`src/rtl/mem_port_arbiter.sv`:
```
// Arbitrates one shared mem_system port between instruction fetch and data access.
// Data has priority; a starvation counter bounds fetch latency and a watchdog aborts hung transactions.
module mem_port_arbiter #(
    parameter int unsigned STARVE_LIMIT = 4,
    parameter int unsigned TIMEOUT      = 64
) (
    input  logic        clk,
    input  logic        rst,
    input  logic        i_req,
    input  logic [15:0] i_addr,
    output logic [15:0] i_data,
    output logic        i_done,
    output logic        i_stall,
    input  logic        d_rd,
    input  logic        d_wr,
    input  logic [15:0] d_addr,
    input  logic [15:0] d_wdata,
    output logic [15:0] d_rdata,
    output logic        d_done,
    output logic        d_stall,
    output logic        d_hit,
    output logic [15:0] m_addr,
    output logic [15:0] m_wdata,
    output logic        m_rd,
    output logic        m_wr,
    input  logic [15:0] m_rdata,
    input  logic        m_done,
    input  logic        m_hit,
    input  logic        m_err,
    output logic [1:0]  owner,
    output logic        err
);

    localparam logic [3:0] STARVE_MAX = 4'(STARVE_LIMIT);
    localparam logic [7:0] WD_LAST    = 8'(TIMEOUT - 1);

    typedef enum logic [1:0] {
        IDLE   = 2'b00,
        BUSY_I = 2'b01,
        BUSY_D = 2'b10
    } state_t;

    state_t      state;
    logic [3:0]  starve_cnt;
    logic [7:0]  wd_cnt;
    logic [15:0] l_addr;
    logic [15:0] l_wdata;
    logic        l_rd;
    logic        l_wr;

    logic d_req;
    logic data_win;
    logic fetch_win;
    logic grant;
    logic busy;
    logic wd_exp;
    logic illegal;

    // Grants are gated by reset so nothing reaches mem_system while rst is held low.
    assign d_req     = d_rd | d_wr;
    assign data_win  = rst & d_req & ~(i_req & (starve_cnt == STARVE_MAX));
    assign fetch_win = rst & ~data_win & i_req;
    assign grant     = data_win | fetch_win;
    assign busy      = (state != IDLE);
    assign wd_exp    = busy & (wd_cnt == WD_LAST) & ~m_done;
    assign illegal   = (state == IDLE) & data_win & d_rd & d_wr;

    always_comb begin
        m_addr  = '0;
        m_wdata = '0;
        m_rd    = 1'b0;
        m_wr    = 1'b0;
        i_done  = 1'b0;
        d_done  = 1'b0;
        case (state)
            IDLE: begin
                if (data_win) begin
                    m_addr  = d_addr;
                    m_wdata = d_wdata;
                    m_wr    = d_wr;
                    m_rd    = d_rd & ~d_wr;
                    d_done  = m_done;
                end else if (fetch_win) begin
                    m_addr = i_addr;
                    m_rd   = 1'b1;
                    i_done = m_done;
                end
            end
            BUSY_I, BUSY_D: begin
                m_addr  = l_addr;
                m_wdata = l_wdata;
                m_rd    = l_rd;
                m_wr    = l_wr;
                i_done  = (state == BUSY_I) & (m_done | wd_exp);
                d_done  = (state == BUSY_D) & (m_done | wd_exp);
            end
            default: ;
        endcase
    end

    assign i_data  = (i_done & ~wd_exp) ? m_rdata : '0;
    assign d_rdata = (d_done & ~wd_exp) ? m_rdata : '0;
    assign d_hit   = d_done & m_hit;
    assign i_stall = i_req & ~i_done;
    assign d_stall = d_req & ~d_done;

    always_ff @(posedge clk or negedge rst) begin
        if (!rst) begin
            state      <= IDLE;
            owner      <= 2'b00;
            starve_cnt <= '0;
            wd_cnt     <= '0;
            err        <= 1'b0;
            l_addr     <= '0;
            l_wdata    <= '0;
            l_rd       <= 1'b0;
            l_wr       <= 1'b0;
        end else begin
            if (m_err || illegal || wd_exp)
                err <= 1'b1;
            case (state)
                IDLE: begin
                    wd_cnt <= '0;
                    if (grant) begin
                        if (data_win && i_req)
                            starve_cnt <= (starve_cnt == STARVE_MAX) ? STARVE_MAX : starve_cnt + 4'd1;
                        else
                            starve_cnt <= '0;
                        if (!m_done) begin
                            // Capture the values already on m_* so the busy phase replays them exactly.
                            l_addr  <= m_addr;
                            l_wdata <= m_wdata;
                            l_rd    <= m_rd;
                            l_wr    <= m_wr;
                            state   <= data_win ? BUSY_D : BUSY_I;
                            owner   <= data_win ? 2'b10 : 2'b01;
                        end
                    end
                end
                BUSY_I, BUSY_D: begin
                    if (m_done || wd_exp) begin
                        state  <= IDLE;
                        owner  <= 2'b00;
                        wd_cnt <= '0;
                    end else begin
                        wd_cnt <= wd_cnt + 8'd1;
                    end
                end
                default: begin
                    state <= IDLE;
                    owner <= 2'b00;
                end
            endcase
        end
    end

endmodule

```
`config.mk`:
```
export PLATFORM = asap7
export DESIGN_NAME = mem_port_arbiter
export DESIGN_NICKNAME = d
export VERILOG_FILES = /design/src/rtl/mem_port_arbiter.sv
export SDC_FILE = /design/constraint.sdc
export NUM_CORES = 1
export LEC_CHECK = 0
export BUFFER_PORTS_ARGS = -buffer_cell BUFx2_ASAP7_75t_R
export CAP_MARGIN = 20
export CORE_MARGIN = 1
export CORE_UTILIZATION = 35
export CORNER = TC
export CTS_CLUSTER_DIAMETER = 8
export DETAILED_ROUTE_END_ITERATION = 8
export PLACE_DENSITY = 0.59
export SLEW_MARGIN = 5
export SYNTH_ARGS = -nofsm -noshare
export SYNTH_HDL_FRONTEND = slang
export SYNTH_SLANG_ARGS = --single-unit
```
`constraint.sdc`:
```
# times in ps, capacitances in fF
create_clock -name clk -period 530 [get_ports clk]
set_input_delay 159 -clock clk [delete_from_list [all_inputs] [get_ports clk]]
set_output_delay 159 -clock clk [all_outputs]
set_load 1 [all_outputs]
```
-- After elaboration in Yosys (flattened, before gate mapping)
Cells that the tools add are included.
- add/sub/neg operators: 2
- $mul: 0
- div/mod/pow operators: 0
- magnitude comparators: 0
- equality and inequality tests: 7
- shift-type cells: 0
- multiplexer cells: 26
- bitwise logic cells: 28
- reduce and logical (&&, ||, !) cells: 11
- operators by type and width (operator ; number):
    two-way mux 16 bit ; 5
    one-hot mux 16 bit (2 select lines) ; 2
    AND 1 bit ; 18
    one-hot mux 8 bit (2 select lines) ; 1
    adder 8 x 1 -> 8 bit (second input constant) ; 1
    equality test 8 x 6 -> 1 bit (second input constant) ; 1
    two-way mux 2 bit ; 4
    two-way mux 4 bit ; 2
    two-way mux 8 bit ; 1
    one-hot mux 1 bit (2 select lines) ; 4
    NOT 1 bit ; 7
    two-way mux 1 bit ; 6
    inequality test 2 bit (second input constant) ; 3
    AND reduction 3 bit ; 2
    adder 4 x 1 -> 4 bit (second input constant) ; 1
    equality test 4 x 3 -> 1 bit (second input constant) ; 1
    one-hot mux 2 bit (2 select lines) ; 1
    nonzero test 2 bit ; 2
    logical OR 1 bit ; 3
    OR 1 bit ; 3
    equality test 2 x 1 -> 1 bit (second input constant) ; 1
    equality test 2 bit (second input constant) ; 1
    zero test 2 bit ; 1
    AND reduction 2 bit ; 1
    2 further kinds ; 2
- flip-flop bits (word level): 49
- bits in latches: 0
- memory bits (writable): 0
- memory bits (read-only): 0
- input bits: 72
- memories kept: 0

-- Longest topological paths before layout
Gate-level depths: netlist (run 1).
- depth in word-level cells: 12
- depth in mapped cells: 7

-- Least setup slack after synthesis (run 1)
OpenSTA, ideal clock, no wires.
- kind: input to output
- start: input i_req
- end: output m_addr[10]
- data arrival time: 359.6 ps
- data required time: 371.0 ps
- path slack: 11.4 ps
- cell stages on the path: 6
- cells stage by stage: AND4x1 > AO21x1 > BUFx2 > AND3x1 > BUFx2 > AO222x2
- word-level cells in the longest chain between the ends: 9
- RTL lines (element ; line ; RTL):
    start: declaration ; 9 ; input logic i_req,
    AND 1 bit ; 61 ; assign data_win = rst & d_req & ~(i_req & (starve_cnt == STARVE_MAX));
    NOT 1 bit ; 61 ;
    AND 1 bit ; 61 ;
    NOT 1 bit ; 62 ; assign fetch_win = rst & ~data_win & i_req;
    AND 1 bit (2 in a row) ; 62 ;
    two-way mux 16 bit ; 83 ; end else if (fetch_win) begin
    two-way mux 16 bit * ; 77 ; if (data_win) begin
    one-hot mux 16 bit (2 select lines) * ; 75 ; case (state)
    end: declaration ; 22 ; output logic [15:0] m_addr,
Mark *: on every way between the ends. The rest lies on a longest branch, timed or not.

-- Worst setup path in the final report (run 1)
- start: input i_req
- end: output i_data[2]
- word-level cells in the longest chain between the ends: 11
- RTL lines (element ; line ; RTL):
    AND 1 bit ; 61 ;
    NOT 1 bit ; 61 ;
    AND 1 bit ; 61 ;
    NOT 1 bit ; 62 ;
    AND 1 bit (2 in a row) ; 62 ;
    two-way mux 1 bit ; 83 ;
    two-way mux 1 bit * ; 77 ;
    one-hot mux 1 bit (2 select lines) * ; 75 ;
    AND 1 bit * ; 101 ; assign i_data = (i_done & ~wd_exp) ? m_rdata : '0;
    two-way mux 16 bit * ; 101 ;
    end: declaration ; 11 ; output logic [15:0] i_data,
Marks and branches as above.

==> run summary, run 1 <==
M3 WL post-DR = 686 microns
drt pass-1 iters = 4
Pleak = 51.9 nW
gpl congestion = 0.572
Setup TNS = 0 ps
fin crit share = 0.991
H-tree lvl count = 2
final WL = 1410 microns
cell area after synthesis = 51.7 sq um
WL/cell = 2.09 microns
Tmin final = 525 ps
Seq/Total Area, Yosys = 0.359
area share of the largest cell type after synthesis = 0.359
commonest non-fill, non-tap cell in the layout = BUFx2
share of flip-flops with an asynchronous set or reset = 1.00
Via density = 7.20
vias in the first global route = 4,587
clock buffer depth = 2
CTS Buf Count = 5
Finished Layout Cells = 676
Initial Utilization = 0.360
CTS Hold Bufs = 0
complex-gate fraction of the synthesized area = 0.325
Floorplan Core Area = 144 sq um
pre-CTS setup slack = 3.23 ps
WS Path Type = primary input to output pin
Worst Hold Depth = 1
clk sinks = 49
Ant. Diodes = 0
final non-filler cell area = 67.8 sq um
Synth cell types = 34
first-pass GRT wire length = 2190 microns
share of cells above drive strength 1 = 0.430
pwr dens = 8560 nW/um^2
Area after DPL = 66.3 sq um
vias = 4,865
Die Span Y = 14.2 microns
Top Ports = 146
placed wire-length estimate = 1080 microns
Yosys reg bits = 49
Max-Slew Margin vs Limit = 0.612
GRT Total Usage = 0.0842
global route overflow = 0
Final setup violation count = 0
M4 WL = 129 microns
P_sw = 0.000236 W
post-synth top area cell = DFFASRHQNx1
data required time at the worst endpoint = 371 ps
CTS root buf = BUFx4
fill count = 777
# DRC = 0
RSZ-0062 raised after global routing = no
CP Max Fanout = 16
P_int = 0.000344 W
CP arrival = 366 ps
Clock Latency Late Sink = 59 ps
adder and majority gate portion of the synthesized area = 0
crit path launch type = primary input
Port Buf Inserts = 145
largest net degree at the start of global routing = 42
XOR/XNOR Fraction of Synth Area = 0.00930
Hold Startpoint = l_addr[12]
Avg Synthesized Cell Area = 0.131 sq um
main combinational cell family by area after synthesis = compound AO/OA/AOI/OAI gates
layout net count = 660
num rows = 44
WL M2 = 484 microns
Comb pwr share = 0.593
Syn Inst Count = 395
setup ws final = 4.83 ps
Peak VDD IR = 2.18 mV
Layout Skew = 3.99 ps
Die W = 14.2 microns
Hold Vio Cnt, Final = 0
Worst-path clk slew = 27 ps
fmax = 1900 MHz
Iteration-0 DRC Markers = 91
Slew Viols, Final = 0
CTS tree = done
total power = 0.000581 W
launch point of the worst path = i_req
total placed cells including tap cells = 662
Synth Warn # = 1
status = finished, final reports clean
Worst Hold Class = flip-flop to flip-flop
Final ANT Viol Nets = 0
register share of total power = 0.302
Max Cap Violations = 0
Synth area leaders = DFFASRHQNx1, AO21x1, AO32x1, INVx1, BUFx2
most frequent cells in the layout = BUFx2, INVx1, DFFASRHQNx1, TIEHIx1, AO21x1
synth-to-layout area growth = 31.1%
Least-Margin Pin Slew = 124 ps
DIE AREA = 200 sq um
crit end category = output pin
ys flop type = DFFASRHQNx1
Clock Power Share = 0.105
worst r2r path cells = 6
worst reg2reg path startpoint = state[1]
simple-gate share of the synthesized area = 0.197
Switching Share = 0.407
[synthesized netlist by cell type, types with 3 or more instances]
master	instances
BUFx2	34
NAND2x1	6
OR4x1	15
AOI21x1	15
NOR2x1	8
OA22x2	5
OR2x2	7
XOR2x2	3
AO32x1	23
AO21x1	32
DFFASRHQNx1	49
AND2x2	10
OA21x2	6
OR3x1	8
AOI211x1	5
OAI21x1	3
OA211x2	20
BUFx6f	3
AND4x1	22
AND3x1	24
INVx1	59
AO222x2	12
AOI22x1	13
[area by class of cell]
cell class                 count  area (sq um)  area share
tie                           49          2.14      0.0316
tap                           88          2.57      0.0378
clock buffer                   6         0.714      0.0105
inverter                      60          2.64      0.0389
clock inverter                 1        0.0729     0.00107
timing repair buffer         176          13.5       0.199
sequential                    49          18.6       0.274
multi-input combinational    247          27.6       0.407
[layer usage]
metal	vias up	share of wire	GRT usage
M1	1807	-	-
M2	2597	0.34	0.176
M3	345	0.49	0.171
M4	116	0.091	0.0278
M5	0	0.077	0.0370
M6	0	0	0
M7	-	0	0
[critical path: stages]
cell and delay, ps:
BUFx2 15, AND4x2 43, AO21x1 28, BUFx3 21, AO21x1 20, BUFx6f 23
AND4x1 32, BUFx2 20
[path summary, 6_finish.rpt]
path | endpoint | slack, ps
hold / removal | l_addr[12] | 56
hold reg to reg | l_addr[12] | 56
max in group asynchronous | starve_cnt[2] | 318
min in group asynchronous | wd_cnt[0] | 117
setup / recovery | i_data[2] | 5
setup reg to reg | wd_cnt[5] | 207
[power by group through the flow]
stage	clock network, W	logic, W	registers [W]
floorplan	0	0.000245	0.000176
global placement	0	0.000336	0.000180
detailed placement	0	0.000336	0.000180
CTS	0.0000618	0.000342	0.000176
global route	0.0000649	0.000361	0.000178
finish	0.0000610	0.000344	0.000176
[cell families after synthesis]
family	count (synthesis)
compound gates	137
simple gates	107
buf+inv	98
flops	49
xor+xnor	3
other cells	1
[repair_timing]
action	CTS	global route
resized for setup	1	3
cloned	0	0
setup endpoints to repair	18	35
setup buffers	2	5
pin swaps	0	1
[stage by stage]
step                 util  hold WS (ps)
global route        0.472          57.4
finish              0.472          56.5
global placement    0.461          57.0
CTS                 0.468          56.4
floorplan               -          55.2
detailed placement  0.461          57.0
[registers in the layout, summed over array words and instances (netlist names)]
signal and count:
l_addr 16, l_wdata 16, wd_cnt 8, starve_cnt 4, state 2, err 1, l_rd 1, l_wr 1
Power figures use the tool's default switching activity.
==> run 2, diff against run 1 <==
--- a/config.mk
+++ b/config.mk
@@ -12,6 +12,7 @@
 export CORNER = TC
 export CTS_CLUSTER_DIAMETER = 8
 export DETAILED_ROUTE_END_ITERATION = 8
+export MAX_ROUTING_LAYER = M5
 export PLACE_DENSITY = 0.59
 export SLEW_MARGIN = 5
 export SYNTH_ARGS = -nofsm -noshare
==> run 2 against run 1 <==
Non-clock buffer count did not move. Sequential power is essentially flat. Critical path depth unchanged. Final area is 0.13% lower. Sequential share of layout area about the same. Setup slack worse by 0.95 ps. Core utilization down 0.061 points. Combinational power hardly changed. Global-route usage is 2.7 points higher. Clock power shrank 6.9%. Hold slack is essentially flat. Fmax fell by 0.18%.
==> run summary, run 2 (synthesis results as in run 1) <==
M3 WL post-DR = 681 microns
CP Max Fanout = 16
vias in the first global route = 4,564
Peak VDD IR = 2.04 mV
Final ANT Viol Nets = 0
Final setup violation count = 0
share of cells above drive strength 1 = 0.430
most frequent cells in the layout = BUFx2, INVx1, DFFASRHQNx1, TIEHIx1, AO21x1
fill count = 809
RSZ-0062 raised after global routing = no
crit end category = output pin
setup ws final = 3.88 ps
CTS root buf = BUFx4
Floorplan Core Area = 144 sq um
Crit path max-delay family = buffers and inverters
Area after DPL = 66.3 sq um
commonest non-fill, non-tap cell in the layout = BUFx2
first-pass GRT wire length = 2210 microns
CP bufs+invs = 4
num rows = 44
Pleak = 51.8 nW
Max-Slew Margin vs Limit = 0.597
Finished Layout Cells = 676
largest net degree at the start of global routing = 42
# DRC = 0
data required time at the worst endpoint = 371 ps
clock buffer depth = 2
CP Cell Sequence = BUFx2 > AND4x2 > AO21x1 > BUFx3 > AO21x1 > BUFx6f > AND4x1 > BUFx2
Regs by FF count = l_addr: 16 flops, l_wdata: 16 flops, wd_cnt: 8 flops
clk sinks = 49
placed wire-length estimate = 1070 microns
drt pass-1 iters = 4
Crit-path slowest cell = AND4x2
Worst Hold Class = flip-flop to flip-flop
final non-filler cell area = 67.8 sq um
pre-CTS setup slack = 3.48 ps
DIE AREA = 200 sq um
layout net count = 660
Setup TNS = 0 ps
Initial Utilization = 0.360
H-tree lvl count = 2
Die Span Y = 14.2 microns
Hold Vio Cnt, Final = 0
total power = 0.000575 W
GRT Total Usage = 0.111
fin crit share = 0.993
WL/cell = 2.09 microns
Tmin final = 526 ps
M2 Usage GRT = 0.186
Least-Margin Pin Slew = 129 ps
R2R setup slack = 207 ps
pwr dens = 8490 nW/um^2
Worst-path clk slew = 28 ps
crit path launch type = primary input
vias = 4,828
final WL = 1420 microns
max incr delay on CP = 43 ps
routing usage on M4 = 0.0216
Slew Viols, Final = 0
GR peak layer = M2
Die W = 14.2 microns
global route overflow = 0
total placed cells including tap cells = 662
CTS Buf Count = 5
status = finished, final reports clean
CTS tree = done
WS Path Type = primary input to output pin
Clock Latency Late Sink = 59 ps
Via density = 7.14
Top Ports = 146
CP arrival = 367 ps
fmax = 1900 MHz
WL M2 = 525 microns
Ant. Diodes = 0
Layout Skew = 3.92 ps
gpl congestion = 0.635
M4 WL = 99 microns
Max Cap Violations = 0
routing usage on M3 = 0.171
Port Buf Inserts = 145
Iteration-0 DRC Markers = 93
synth-to-layout area growth = 31.0%
==> run 2: changes by cell type in the layout (fill, tap and decap cells not counted) <==
cell    before  now
BUFx10       1    0
INVx6        0    1
==> run 2: metal layers <==
metal,vias up,part of all wire
M1,1807,-
M2,2629,0.37
M3,285,0.48
M4,107,0.070
M5,0,0.078
M6,0,0
M7,-,0
==> run 2: layout make-up <==
type,count,area (sq um),share of cell area
clock buffer,5,0.510,0.00753
multi-input combinational,247,27.6,0.407
inverter,60,2.64,0.0389
sequential,49,18.6,0.274
timing repair buffer,176,13.5,0.200
tap,88,2.57,0.0379
clock inverter,2,0.190,0.00280
tie,49,2.14,0.0316
==> run 2: metrics by stage <==
| step | hold slack (ps) | utilization |
|---|---|---|
| detailed placement | 57.0 | 0.461 |
| global placement | 57.0 | 0.461 |
| finish | 56.5 | 0.471 |
| floorplan | 55.2 | - |
| global route | 58.0 | 0.471 |
| CTS | 56.9 | 0.468 |
==> run 2: what timing repair did <==
action                                  4_1_cts  5_1_grt
pin swaps                                     0        1
cloned                                        0        0
setup buffers                                 2        5
gates resized for setup                       1        3
endpoints found under the setup margin       18       34
hold buffers                                  0        0
==> run 2: path summary, 6_finish.rpt <==
check,to,cells past startpoint,startpoint
max,i_data[15],8,i_req
min,l_addr[13],1,l_addr[13]
max reg2reg,wd_cnt[5],6,state[1]
min reg2reg,l_addr[13],1,l_addr[13]
max in group asynchronous,l_wdata[5],3,rst
min in group asynchronous,wd_cnt[0],2,rst
==> run 2: power by group <==
| part | total, W | internal, W | leakage [nW] | switching [W] |
|---|---|---|---|---|
| combinational | 0.000343 | 0.000166 | 43.0 | 0.000178 |
| clock | 0.0000568 | 0.0000194 | 0.827 | 0.0000374 |
| sequential | 0.000175 | 0.000151 | 7.93 | 0.0000237 |
==> run 2: worst register-to-register path, stage delays in order, from the launching register on <==
cell	delay [ps]
DFFASRHQNx1	67
BUFx3	28
BUFx3	40
NOR2x1	48
OR5x1	65
XOR2x2	38
OA21x2	21
==> run 3, diff against run 2 <==
--- a/config.mk
+++ b/config.mk
@@ -5,12 +5,14 @@
 export SDC_FILE = /design/constraint.sdc
 export NUM_CORES = 1
 export LEC_CHECK = 0
+export ABC_AREA = 1
 export BUFFER_PORTS_ARGS = -buffer_cell BUFx2_ASAP7_75t_R
 export CAP_MARGIN = 20
 export CORE_MARGIN = 1
 export CORE_UTILIZATION = 35
 export CORNER = TC
 export CTS_CLUSTER_DIAMETER = 8
+export CTS_CLUSTER_SIZE = 12
 export DETAILED_ROUTE_END_ITERATION = 8
 export MAX_ROUTING_LAYER = M5
 export PLACE_DENSITY = 0.59
==> run 3 against run 2 <==
Combinational power rose by 20%. Die area increased by 9.0%. Global-route usage shrank 1.3 points. Final area is 10% higher. First-iteration DRC count decreased by 2.2%. Clock power up 11%. Clock-buffer cell count rose by 1. Critical path type unchanged. Area after synthesis increased by 11%. Critical endpoint is now d_rdata[0]. Synthesized cell count grew 19%.
==> run summary, run 3 <==
data required time at the worst endpoint = 371 ps
Ant. Diodes = 0
share of flip-flops with an asynchronous set or reset = 1.00
register share of total power = 0.267
total power = 0.000646 W
share of cells above drive strength 1 = 0.372
WL/cell = 1.78 microns
DIE AREA = 219 sq um
R2R setup slack = 207 ps
post-synth top area cell = DFFASRHQNx1
synth cell count leaders = INVx1, AO21x1, OAI21x1, DFFASRHQNx1, NAND2x1
Peak VDD IR = 1.99 mV
Worst Hold Depth = 1
CP arrival = 362 ps
P_sw = 0.000291 W
crit end category = output pin
Die Span Y = 14.8 microns
Regs by FF count = l_addr: 16 flops, l_wdata: 16 flops, wd_cnt: 8 flops
FF+latch area = 18.6 sq um
H-tree lvl count = 2
fin crit share = 0.982
drt pass-1 iters = 2
Hold Vio Cnt, Final = 0
placed wire-length estimate = 1060 microns
Synth cell types = 31
CTS Hold Bufs = 0
largest net degree at the start of global routing = 45
Switching Share = 0.451
GRT Total Usage = 0.0975
Tmin final = 521 ps
Final setup violation count = 0
Top Ports = 146
gpl congestion = 0.592
Hold Startpoint = wd_cnt[7]
Slew Viols, Final = 0
final non-filler cell area = 74.8 sq um
Iteration-0 DRC Markers = 91
fill count = 872
Clock Power Share = 0.097
most frequent cells in the layout = BUFx2, INVx1, AO21x1, OAI21x1
pwr dens = 8630 nW/um^2
Synth area leaders = DFFASRHQNx1, AO21x1, OAI21x1, INVx1, NAND2x1
Comb pwr share = 0.635
worst r2r path cells = 7
reg2reg end = l_rd
commonest non-fill, non-tap cell in the layout = BUFx2
global route overflow = 0
Multi-input gate area = 32.1 sq um
final WL = 1380 microns
Seq/Total Area, Yosys = 0.325
ys flop type = DFFASRHQNx1
count leader, synth = INVx1
CTS root buf = BUFx4
CTS Buf Count = 5
clk sinks = 49
vias = 4,726
cell area after synthesis = 57.2 sq um
# DRC = 0
Via density = 6.11
Max-Slew Margin vs Limit = 0.469
total placed cells including tap cells = 761
Synth Warn # = 1
crit path launch type = primary input
CP Max Fanout = 6
Avg Synthesized Cell Area = 0.121 sq um
P_int = 0.000354 W
Finished Layout Cells = 774
Die W = 14.8 microns
Final ANT Viol Nets = 0
Yosys reg bits = 49
Syn Inst Count = 472
endpoint with the worst hold slack = wd_cnt[7]
Port Buf Inserts = 145
Area after DPL = 72.8 sq um
Worst Hold Class = flip-flop to flip-flop
CTS tree = done
launch point of the worst path = i_req
Least-Margin Pin Slew = 170 ps
layout net count = 751
Clock Latency Late Sink = 58 ps
status = finished, final reports clean
Max Cap Violations = 0
num rows = 47
WS Path Type = primary input to output pin
vias in the first global route = 4,832
Floorplan Core Area = 162 sq um
synth-to-layout area growth = 30.7%
worst reg2reg path startpoint = state[0]
Initial Utilization = 0.354
area share of the largest cell type after synthesis = 0.325
Worst-path clk slew = 27 ps
fmax = 1920 MHz
first-pass GRT wire length = 2160 microns
Layout Skew = 4.08 ps
Pleak = 59.0 nW
Setup TNS = 0 ps
clock buffer depth = 2
==> run 3: changes by cell type in the layout (fill, tap and decap cells not counted), moves of 15 or more <==
cell / delta
AO32x1: -22
NAND2x1: +26
OA211x2: -20
AO21x1: +44
INVx1: +25
OA21x2: +15
NOR2x1: +17
OAI21x1: +52
NOR3x1: +16
AND4x1: -21
==> run 3: worst max-delay path, cell delays in order <==
cell and delay, ps:
BUFx6f 13, NAND2x2 9, NOR2x1 15, AOI21x1 17, BUFx6f 25, AND2x4 18
AOI21x1 33, BUFx6f 33, NOR3x1 13, BUFx2 24
==> run 3: area by class of cell <==
cell class,count,share of cell area
clock inverters,2,0.00195
repair buffers,177,0.190
well taps,94,0.0367
flip-flops and latches,49,0.248
clock buffers,6,0.00956
inverters,93,0.0564
tie cells,49,0.0287
multi-input cells,304,0.429
==> run 3: how the worst max path moves through the flow <==
stage / endpoint / slack [ps] / cells after the start
6_report: d_rdata[0] / 9 / 10
5_1_grt: d_rdata[7] / -0.5 / 10
4_1_cts: m_addr[6] / 0.1 / 10
3_5_place_dp: i_data[2] / -6 / 9
3_3_place_gp: m_wdata[15] / -2 / 10
2_1_floorplan: i_data[10] / 37 / 8
==> run 3: cell families (layout without fill, tap and decap cells) <==
group                  Yosys count  count (layout)  share of synthesized area
flip-flops                      49              49                      0.325
other                            1              49                   0.000765
XOR/XNOR                         5               5                     0.0140
AO/OA/AOI/OAI                  168             168                      0.303
buffers and inverters          118             278                      0.117
AND/OR/NAND/NOR                131             131                      0.240
==> run 3: routing by layer <==
| layer | GRT usage | vias to the layer above | part of all wire | wire length [microns] |
|---|---|---|---|---|
| M2 | 0.169 | 2508 | 0.39 | 531 |
| M4 | 0.0210 | 66 | 0.096 | 133 |
| M6 | - | 0 | 0 | 0 |
| M3 | 0.154 | 273 | 0.47 | 653 |
| M7 | - | - | 0 | 0 |
| M1 | - | 1879 | - | - |
| M5 | 0.0200 | 0 | 0.044 | 60 |
==> run 3: power groups by stage <==
stage          registers [W]  logic [W]  clock network (W)
3_3_place_gp        0.000175   0.000399                  0
4_1_cts             0.000173   0.000403          0.0000637
2_1_floorplan       0.000170   0.000310                  0
6_report            0.000173   0.000410          0.0000628
3_5_place_dp        0.000176   0.000401                  0
5_1_grt             0.000175   0.000432          0.0000667
==> run 3: stage by stage <==
stage | utilization | worst slack, ps | hold WS [ps]
floorplan | - | 36.9 | 56.8
global placement | 0.450 | -2.21 | 58.7
detailed placement | 0.450 | -5.98 | 61.3
CTS | 0.456 | 0.124 | 60.0
global route | 0.462 | -0.506 | 64.6
finish | 0.462 | 9.33 | 63.3
==> run 3: timing repair <==
action                                  CTS  global route
resized for setup                         1            21
endpoints found under the setup margin   39            52
gates cloned                              0             3
setup buffers                             1             1
pin swaps                                 1             1
